File: config.mk
export PLATFORM = ihp-sg13g2
export DESIGN_NAME = core_sequencer
export DESIGN_NICKNAME = d
export VERILOG_FILES = /design/src/rtl/core_sequencer.sv
export SDC_FILE = /design/constraint.sdc
export NUM_CORES = 1
export LEC_CHECK = 0
export ABC_AREA = 1
export BUFFER_PORTS_ARGS = -buffer_cell sg13g2_buf_2
export CAP_MARGIN = 20
export CORE_ASPECT_RATIO = 1.4
export CORE_MARGIN = 30
export CORE_UTILIZATION = 46
export CTS_BUF_LIST = sg13g2_buf_2
export CTS_CLUSTER_SIZE = 4
export DETAILED_ROUTE_END_ITERATION = 12
export PLACE_DENSITY = 0.73
export SYNTH_ARGS = -nofsm -noshare
export SYNTH_HDL_FRONTEND = slang
export SYNTH_SLANG_ARGS = --single-unit
File: constraint.sdc
create_clock -name clk -period 1.6 [get_ports clk]
set_clock_uncertainty 0.05 [all_clocks]
set_input_delay 0 -clock clk [delete_from_list [all_inputs] [get_ports clk]]
set_output_delay 0 -clock clk [all_outputs]
set_load 0.01 [all_outputs]
File: src/rtl/core_sequencer.sv
// core_sequencer: multi-cycle control FSM for the SCC core.
// Fetches an instruction, latches the decoder's class/flag outputs, then steps
// the datapath through EXEC, MEM and WB. Counts retired instructions and
// faults when a memory handshake waits too long for ready.
module core_sequencer #(
  parameter int TIMEOUT = 16,  // cycles a memory request may wait before FAULT (>= 2)
  parameter int CNT_W   = 32   // retired-instruction counter width
) (
  input  logic             clk,
  input  logic             rst,
  input  logic             start,
  input  logic             imem_ready,
  input  logic             dmem_ready,
  input  logic             branch,
  input  logic             loadStore,
  input  logic             dataRegister,
  input  logic             dataRegisterImm,
  input  logic             specialEncoding,
  input  logic             setFlags,
  input  logic [2:0]       aluFunction,
  input  logic             branch_taken,
  output logic             imem_req,
  output logic             ir_write,
  output logic             pc_inc,
  output logic             pc_load,
  output logic [2:0]       alu_op,
  output logic             flags_write,
  output logic             dmem_req,
  output logic             dmem_we,
  output logic             reg_write,
  output logic             halted,
  output logic             fault,
  output logic [2:0]       state,
  output logic [CNT_W-1:0] instr_count
);

  typedef enum logic [2:0] {
    IDLE   = 3'd0,
    FETCH  = 3'd1,
    DECODE = 3'd2,
    EXEC   = 3'd3,
    MEM    = 3'd4,
    WB     = 3'd5,
    HALT   = 3'd6,
    FAULT  = 3'd7
  } stateT;

  // Decoded instruction class; an instruction with no class bit is ILLEGAL
  // and runs like a data op with its side effects suppressed.
  typedef enum logic [1:0] {
    CLS_DATA    = 2'd0,
    CLS_MEM     = 2'd1,
    CLS_BRANCH  = 2'd2,
    CLS_ILLEGAL = 2'd3
  } classT;

  // Wait counter only has to hold 0 .. TIMEOUT-1.
  localparam int TMO_W = (TIMEOUT > 2) ? $clog2(TIMEOUT) : 1;

  stateT      curState;
  stateT      nextState;
  classT      instrClass;
  logic       isSpecial;
  logic       wantFlags;
  logic [2:0] aluFn;
  logic [TMO_W-1:0] waitCnt;
  logic       waitExpired;
  logic       retire;

  assign state       = curState;
  assign waitExpired = (waitCnt == TMO_W'(TIMEOUT - 1));

  // State register
  always_ff @(posedge clk or posedge rst) begin
    // NOTE: sequential state uses non-blocking assignments so every register
    // samples pre-edge values regardless of block ordering.
    if (rst) curState <= IDLE;
    else     curState <= nextState;
  end

  // Capture the decoder's view of the instruction while in DECODE
  always_ff @(posedge clk or posedge rst) begin
    if (rst) begin
      instrClass <= CLS_DATA;
      isSpecial  <= 1'b0;
      wantFlags  <= 1'b0;
      aluFn      <= 3'b000;
    end else if (curState == DECODE) begin
      if (branch)                               instrClass <= CLS_BRANCH;
      else if (loadStore)                       instrClass <= CLS_MEM;
      else if (dataRegister || dataRegisterImm) instrClass <= CLS_DATA;
      else                                      instrClass <= CLS_ILLEGAL;
      isSpecial <= specialEncoding;
      wantFlags <= setFlags;
      aluFn     <= aluFunction;
    end
  end

  // Handshake wait counter: counts ready=0 cycles in FETCH/MEM, zero elsewhere
  always_ff @(posedge clk or posedge rst) begin
    if (rst) begin
      waitCnt <= '0;
    end else if ((curState == FETCH && !imem_ready) ||
                 (curState == MEM   && !dmem_ready)) begin
      waitCnt <= waitCnt + TMO_W'(1);
    end else begin
      waitCnt <= '0;
    end
  end

  // Retired-instruction counter, wraps naturally
  always_ff @(posedge clk or posedge rst) begin
    if (rst)         instr_count <= '0;
    else if (retire) instr_count <= instr_count + CNT_W'(1);
  end

  // Next-state and output decode
  always_comb begin
    // NOTE: every signal gets a default before the case so no path leaves
    // one unassigned, which would otherwise infer a latch.
    nextState   = curState;
    imem_req    = 1'b0;
    ir_write    = 1'b0;
    pc_inc      = 1'b0;
    pc_load     = 1'b0;
    alu_op      = 3'b000;
    flags_write = 1'b0;
    dmem_req    = 1'b0;
    dmem_we     = 1'b0;
    reg_write   = 1'b0;
    halted      = 1'b0;
    fault       = 1'b0;

    case (curState)
      IDLE: begin
        if (start) nextState = FETCH;
      end
      FETCH: begin
        imem_req = 1'b1;
        // Ready in the expiring cycle still wins.
        if (imem_ready) begin
          ir_write  = 1'b1;
          pc_inc    = 1'b1;
          nextState = DECODE;
        end else if (waitExpired) begin
          nextState = FAULT;
        end
      end
      DECODE: begin
        nextState = (branch && specialEncoding) ? HALT : EXEC;
      end
      EXEC: begin
        case (instrClass)
          CLS_DATA: begin
            alu_op      = aluFn;
            flags_write = wantFlags;
            nextState   = WB;
          end
          CLS_ILLEGAL: begin
            alu_op    = aluFn;
            nextState = WB;
          end
          CLS_MEM: begin
            nextState = MEM;
          end
          default: begin  // CLS_BRANCH: address add, optional PC load
            pc_load   = branch_taken;
            nextState = FETCH;
          end
        endcase
      end
      MEM: begin
        dmem_req = 1'b1;
        dmem_we  = isSpecial;
        if (dmem_ready) begin
          nextState = isSpecial ? FETCH : WB;
        end else if (waitExpired) begin
          nextState = FAULT;
        end
      end
      WB: begin
        reg_write = (instrClass != CLS_ILLEGAL);
        nextState = FETCH;
      end
      HALT: begin
        halted = 1'b1;
      end
      default: begin  // FAULT
        fault = 1'b1;
      end
    endcase

    retire = (nextState == FETCH) &&
             (curState == EXEC || curState == MEM || curState == WB);
  end

endmodule

After elaboration in Yosys (flattened, before gate mapping) --
Index checks and enable logic that the tools add are counted.
Storage, ports and cells: input bits 15, word-level logic and storage cells 61, output and inout port bits 48, register bits 46
Cells by class: equal/unequal tests 11, multiplexer cells 26, reduce and logical (&&, ||, !) cells 15, $add $sub $neg 2
Operators with widths (number):
- $add A32 B1 Y32 const B | 1
- $mux W3 | 8
- $pmux W3 S6 | 1
- $mux W1 | 12
- $eq A3 B3 Y1 const B | 3
- $reduce_or A7 Y1 | 1
- $eq A3 B1 Y1 const B | 2
- $eq A3 B2 Y1 const B | 2
- $mux W2 | 3
- $pmux W3 S2 | 1
- $add A4 B1 Y4 const B | 1
- $eq A4 B4 Y1 const B | 1
- $logic_and A1 B1 Y1 | 4
- $logic_or A1 B1 Y1 | 4
- $mux W4 | 1
- $logic_not A3 Y1 | 1
- $reduce_or A3 Y1 | 1
- $eq A2 B1 Y1 const B | 1
- $eq A2 B2 Y1 const B | 1
- $logic_not A1 Y1 | 2
- $logic_not A2 Y1 | 1
- $ne A2 B2 Y1 const B | 1
- $reduce_or A2 Y1 | 1

Logic depth before layout (Yosys ltp) --
Gate-level depths: netlist (run 1).
depth after elaboration 6, mapped depth 13, depth with buffers taken out 12

Worst setup path before layout (run 1) --
No wires, ideal clock.
kind register -> register, start point reg instr_count[0], end point reg instr_count[21], setup slack 0.176 ns, data required time 1.422 ns, arrival 1.247 ns, cell stages (with the launch flop) 9, clock period less this slack 1.424 ns, path through dfrbpq_1 > nand3_1 > nor3_2 > nand3_1 > nand2b_2 > nor3_2 > nand3_1 > nor3_2 > xnor2_1
Between the ends: word-level cells in the longest chain between the ends 1
RTL lines:
- start: declaration | RTL line 34 | output logic [CNT_W-1:0] instr_count
- start signal: assignment | RTL line 114 | else if (retire) instr_count <= instr_count + CNT_W'(1);
- $add A32 B1 Y32 | RTL line 114
No other way between the ends. A chain may end at the register's enable or synchronous reset.

Final worst setup path (run 1) --
start point reg instr_count[1], end point reg instr_count[27]
Same word-level chain as after synthesis.

==> results of run 1 <==
[cells in the mapped netlist]
cell type  number  share of area
dfrbpq_1       46           0.55
inv_1          40          0.054
nand2_1        27          0.048
nor2_1         24          0.043
nand3_1        18          0.040
nor3_1         12          0.027
xnor2_1        12          0.043
a21oi_1        10          0.022
o21ai_1         9          0.020
nor2b_1         8          0.018
nor3_2          7          0.028
xor2_1          7          0.025
a22oi_1         4          0.011
and3_1          3         0.0094
nand2b_1        3         0.0067
and2_1          2         0.0045
buf_1           2         0.0036
inv_2           2         0.0036
nand3b_1        2         0.0063
nand4_1         2         0.0054
nor2_2          2         0.0054
buf_4           1         0.0036
buf_8           1         0.0058
inv_4           1         0.0027
nand2b_2        1         0.0036
nor4_1          1         0.0027
or3_1           1         0.0031
[cell type report]
type	count	area [sq um]	share of cell area
flip-flops and latches	46	2260	0.443
inverters	43	243	0.0478
repair buffers	101	978	0.192
clock inverters	2	10.9	0.00214
clock buffers	9	81.6	0.0160
multi-input cells	155	1520	0.299
[placed cells by master, fill, tap and decap left out, drive strengths merged, types with 4 or more instances in the layout]
cell type	n
nor2	26
nor2b	8
o21ai	9
a21oi	10
xnor2	12
nand2b	4
dlygate4sd3	12
xor2	7
nor3	19
dfrbpq	46
nand3	18
nand2	27
inv	45
a22oi	4
buf	98
[power by group through the flow]
stage	clock, mW	combinational, mW	sequential [mW]
3_3_place_gp	0	0.779	1.94
5_1_grt	0.394	0.929	1.94
4_1_cts	0.354	0.815	1.92
2_1_floorplan	0	0.460	1.96
6_report	0.338	0.825	1.92
3_5_place_dp	0	0.779	1.95
[stage by stage]
| step | cells | hold slack [ps] | setup WS [ps] | total power [mW] | TNS, ps |
|---|---|---|---|---|---|
| final | 356 | 25.8 | 111 | 3.09 | 0 |
| after global routing | 356 | 20.7 | -2.51 | 3.26 | -3.09 |
| after CTS | 351 | 27.9 | 16.5 | 3.09 | 0 |
| after detailed placement | 326 | 120 | -81.0 | 2.73 | -141 |
| after global placement | 326 | 118 | -52.2 | 2.72 | -95.9 |
| after floorplan | 248 | 18.4 | 176 | 2.42 | 0 |
[worst max path at each step]
stage | start | endpoint | slack (ps) | depth (start not counted)
2_1_floorplan | instr_count[0] | instr_count[21] | 180 | 8
3_3_place_gp | instr_count[0] | instr_count[21] | -50 | 8
3_5_place_dp | instr_count[0] | instr_count[21] | -80 | 8
4_1_cts | instr_count[0] | instr_count[21] | 20 | 8
5_1_grt | instr_count[1] | instr_count[27] | -3 | 9
6_report | instr_count[1] | instr_count[27] | 110 | 9
[cells by family (layout without fill, tap and decap cells)]
logic type | after synthesis | in the layout | synth area share
xor gates and xnor gates | 19 | 19 | 0.0679
and+or+nand+nor | 113 | 113 | 0.251
buffers and inverters | 47 | 155 | 0.0728
AOI/OAI and AO/OA | 23 | 23 | 0.0531
DFF | 46 | 46 | 0.555
[metal layers]
metal / up-vias / part of all wire / track usage
Metal5: - / 0 / 0
Metal4: 0 / 0.017 / 0.00136
Metal3: 23 / 0.42 / 0.0700
Metal2: 819 / 0.57 / 0.129
Metal1: 1043 / - / -
[sequential cells by signal, indices dropped and copies added (netlist names)]
name         cells
instrClass       2
instr_count     32
wantFlags        1
waitCnt          4
isSpecial        1
state            3
aluFn            3
[what timing repair did]
item                                    in CTS  in global routing
setup buffers                                2                  5
gates resized for setup                      0                  2
gates cloned                                 0                  0
endpoints found under the setup margin       2                 14
endpoints found under the hold margin        8                  0
hold buffers                                12                  0
pin swaps                                    2                  5
==> impl_metrics.tcl, run 1 <==
set metrics [dict create \
    status "finished clean" \
    swShare 0.257 \
    start_util 0.471 \
    finalInstanceArea_sq_mm 0.00509 \
    place.gp.congestion 0.539 \
    fanout_violations 0 \
    timing.final.crit_share 0.931 \
    grt_overflow 0 \
    grt_use_total 0.0482 \
    wl_metal3_microns 3430 \
    tritoncts "done" \
    clockBufferDepth 2 \
    syn_area_per_cell_sq_um 16.4 \
    nFillCells 493 \
    seq_area_frac_synth 0.555 \
    crit_type "reg -> reg" \
    dr_wl_metal4_microns 136 \
    drv_cap 0 \
    p_switching_uw 792 \
    drtIter0Drc 57 \
    ys_types 27 \
    drive_above_1_share 0.247 \
    reg2regPathDepth 9 \
    postLayoutCoreUtil 0.590 \
    dieHeight_microns 171 \
    tap-cell-count 0 \
    hold_violations 0 \
    ant_nets 0 \
    critPathTopFamily "simple AND/OR/NAND/NOR gates" \
    power_frac_clock 0.109 \
    grt_max_degree 9 \
    holdCritPathClass "in -> async" \
    seqPwrFrac 0.623 \
    root_buffer "buf_2" \
    end_kind "register" \
    arrival_ps 1560 \
    peakVddDrop_mv 12.1 \
    area_growth_syn_to_layout_pct 25.3 \
    setup_viol 0 \
    slew_headroom 0.911 \
    r2r_slack_ps 110 \
    cpPeakStageDelay_ps 220 \
    required_ps 1680 \
    dr.pass1.iters 4 \
    power_leakage_nw 245 \
    combPwrFrac 0.267 \
    dr_total_vias 1885 \
    worst-path-max-fanout 5 \
    drt_wl_total_microns 8230 \
    p_int_mw 2.29 \
    max_clock_freq_ghz 0.671 \
    die_x_microns 139 \
    insertion_delay_ps 260 \
    power_density_mw_per_mm2 607 \
    io_buffers 62 \
    synth-seq-cells 46 \
    worstSetupStartpointType "register" \
    critical_path.reg2reg.startpoint "instr_count[1]" \
    wl_metal2_microns 4660 \
    cts_made_buffers 9 \
    wire_per_inst_microns 23.1 \
    fin_crit_ps 1490 \
    drc 0 \
    grt_pass1_wl_microns 12400 \
    worst_pin_slew_ps 224 \
    core_sq_mm 0.00863 \
    critical_path.slowest_cell "dfrbpq_1" \
    netlist_instances 248 \
    postSynthNetCount 263 \
    crit_path_frequent_cell "nand3_1" \
    r2r-end "instr_count[27]" \
    clkTransAtPathRegs_ps 70 \
    ioPinCount 63 \
    syn_area_sq_mm 0.00406 \
    grt_pass1_vias 1855 \
    rows 29 \
    fin_nets 371 \
    dieArea_sq_mm 0.0239 \
    place_area_sq_mm 0.00473 \
    crit_chain "nand3_1 -> nor3_2 -> nand3_1 -> buf_1 -> nor3_2 -> buf_1 -> and2_1 -> nand3_1 -> a22oi_1" \
    antenna_found_initial 0 \
    n_antenna_cell 0 \
    slew_violations 0 \
    dp_hpwl_microns 6610 \
    cts_max_level 3 \
    viasPerCell 5.29 \
    cts.sinks 46 \
    crit_buf_inv 2 \
    yosysWarnings 1 \
]
Note: power is estimated with default switching activity, not from simulation.
==> inputs of run 2 (changes only) <==
- CTS_BUF_LIST: sg13g2_buf_2 -> sg13g2_buf_8
==> impl_metrics.tcl, run 2 (synthesized netlist as in run 1, its figures left out) <==
set metrics [dict create \
    status "finished clean" \
    top_regs "instr_count: 32 flops, waitCnt: 4 flops" \
    drive_above_1_share 0.251 \
    end_kind "register" \
    crit_path_frequent_cell "nand3_1" \
    grt_overflow 0 \
    start_util 0.471 \
    fanout_violations 0 \
    placed_cells 326 \
    dp_hpwl_microns 6610 \
    critical_path.slowest_cell "dfrbpq_1" \
    slew_violations 0 \
    cts.sinks 46 \
    arrival_ps 1460 \
    finalInstanceArea_sq_mm 0.00512 \
    core_sq_mm 0.00863 \
    tritoncts "done" \
    setup_viol 0 \
    peakVddDrop_mv 12.2 \
    largest_register_ffs 32 \
    area_growth_syn_to_layout_pct 26.1 \
    dr.pass1.iters 4 \
    multi_input_area_sq_mm 0.00152 \
    timing.final.crit_share 0.918 \
    worstSetupStartpointType "register" \
    crit_type "reg -> reg" \
    register_area_sq_mm 0.00225 \
    hold_violations 0 \
    required_ps 1590 \
    place_area_sq_mm 0.00473 \
    cts_max_level 3 \
    fin_nets 365 \
    worst-path-max-fanout 5 \
    top_register "instr_count" \
    place.gp.congestion 0.539 \
    grt_max_degree 9 \
    antenna_found_initial 0 \
    ioPinCount 63 \
    setup_ws_ps 131 \
    cpPeakStageDelay_ps 230 \
    grt_pass1_wl_microns 12100 \
    ant_nets 0 \
    hold_ws_ps 24.8 \
    slew_headroom 0.909 \
    wire_per_inst_microns 22.9 \
    fin_crit_ps 1470 \
    clkTransAtPathRegs_ps 30 \
    crit_chain "nand3_1 -> nor3_2 -> nand3_1 -> buf_1 -> nor3_2 -> buf_1 -> and2_2 -> nand3_1 -> a22oi_1" \
    holdCritPathClass "in -> reg" \
    worst_pin_slew_ps 227 \
    preCtsSetupSlack_ps -81.0 \
    rows 29 \
    grt_pass1_vias 1829 \
    die_x_microns 139 \
    power_leakage_nw 245 \
    tap-cell-count 0 \
    drc 0 \
    insertion_delay_ps 170 \
    final_common_cell "buf_2" \
    n_antenna_cell 0 \
    layout_common_cells "62 x buf_2, 46 x dfrbpq_1, 42 x inv_1" \
    dr_total_vias 1840 \
    layoutNonFillerInstCount 350 \
    clockBufferDepth 2 \
    cts_made_buffers 9 \
    drv_cap 0 \
    root_buffer "buf_8" \
    drt_wl_total_microns 8000 \
    power_density_mw_per_mm2 668 \
    io_buffers 62 \
    nFillCells 489 \
    power.total_mw 3.42 \
    grt_use_total 0.0466 \
    max_clock_freq_ghz 0.681 \
    viasPerCell 5.26 \
    drtIter0Drc 55 \
    dieArea_sq_mm 0.0239 \
    dieHeight_microns 171 \
]
==> run 2: power breakdown <==
group	switching, mW	internal, mW
clock	0.265	0.416
sequential	0.107	1.83
combinational	0.457	0.343
==> run 2: layout make-up <==
class,count,area share
inverters,43,0.0475
repair buffers,95,0.172
flip-flops and latches,46,0.440
clock inverters,2,0.00213
clock buffers,9,0.0415
multi-input cells,155,0.297
==> run 2: per-stage QoR <==
stage	util	TNS, ps
3_3_place_gp	0.548	-95.9
5_1_grt	0.593	-12.9
2_1_floorplan	-	0
4_1_cts	0.587	0
3_5_place_dp	0.548	-141
6_report	0.593	0
==> run 2: worst paths after layout <==
path,start,end,slack (ps),cells after the start
setup / recovery,instr_count[0],instr_count[27],130,9
hold / removal,dataRegisterImm,instrClass[1],20,3
setup reg to reg,instr_count[0],instr_count[27],130,9
hold reg to reg,instr_count[13],instr_count[13],230,1
max in group asynchronous,rst,instr_count[7],860,4
min in group asynchronous,rst,state[2],130,2
==> run 2: routing by layer <==
| layer | share of wire | routed length [microns] | up-vias | GRT usage |
|---|---|---|---|---|
| Metal1 | - | - | 1033 | - |
| Metal2 | 0.57 | 4580 | 795 | 0.123 |
| Metal3 | 0.42 | 3380 | 12 | 0.0698 |
| Metal4 | 0.0042 | 34 | 0 | 0 |
| Metal5 | 0 | 0 | - | 0 |
==> run 2: worst max-delay path: cells and delay by family, from the launching register on <==
| kind | cells | cell delay [ps] |
|---|---|---|
| AND/OR/NAND/NOR | 6 | 740 |
| flip-flops | 1 | 230 |
| buffers and inverters | 2 | 240 |
| AO/OA/AOI/OAI | 1 | 80 |
==> run 2: repair_timing <==
| action | CTS | global route |
|---|---|---|
| hold endpoints to repair | 6 | 0 |
| gates resized for setup | 0 | 2 |
| pin swaps | 2 | 5 |
| hold buffers | 6 | 0 |
| setup endpoints to repair | 2 | 12 |
| setup buffers | 2 | 5 |
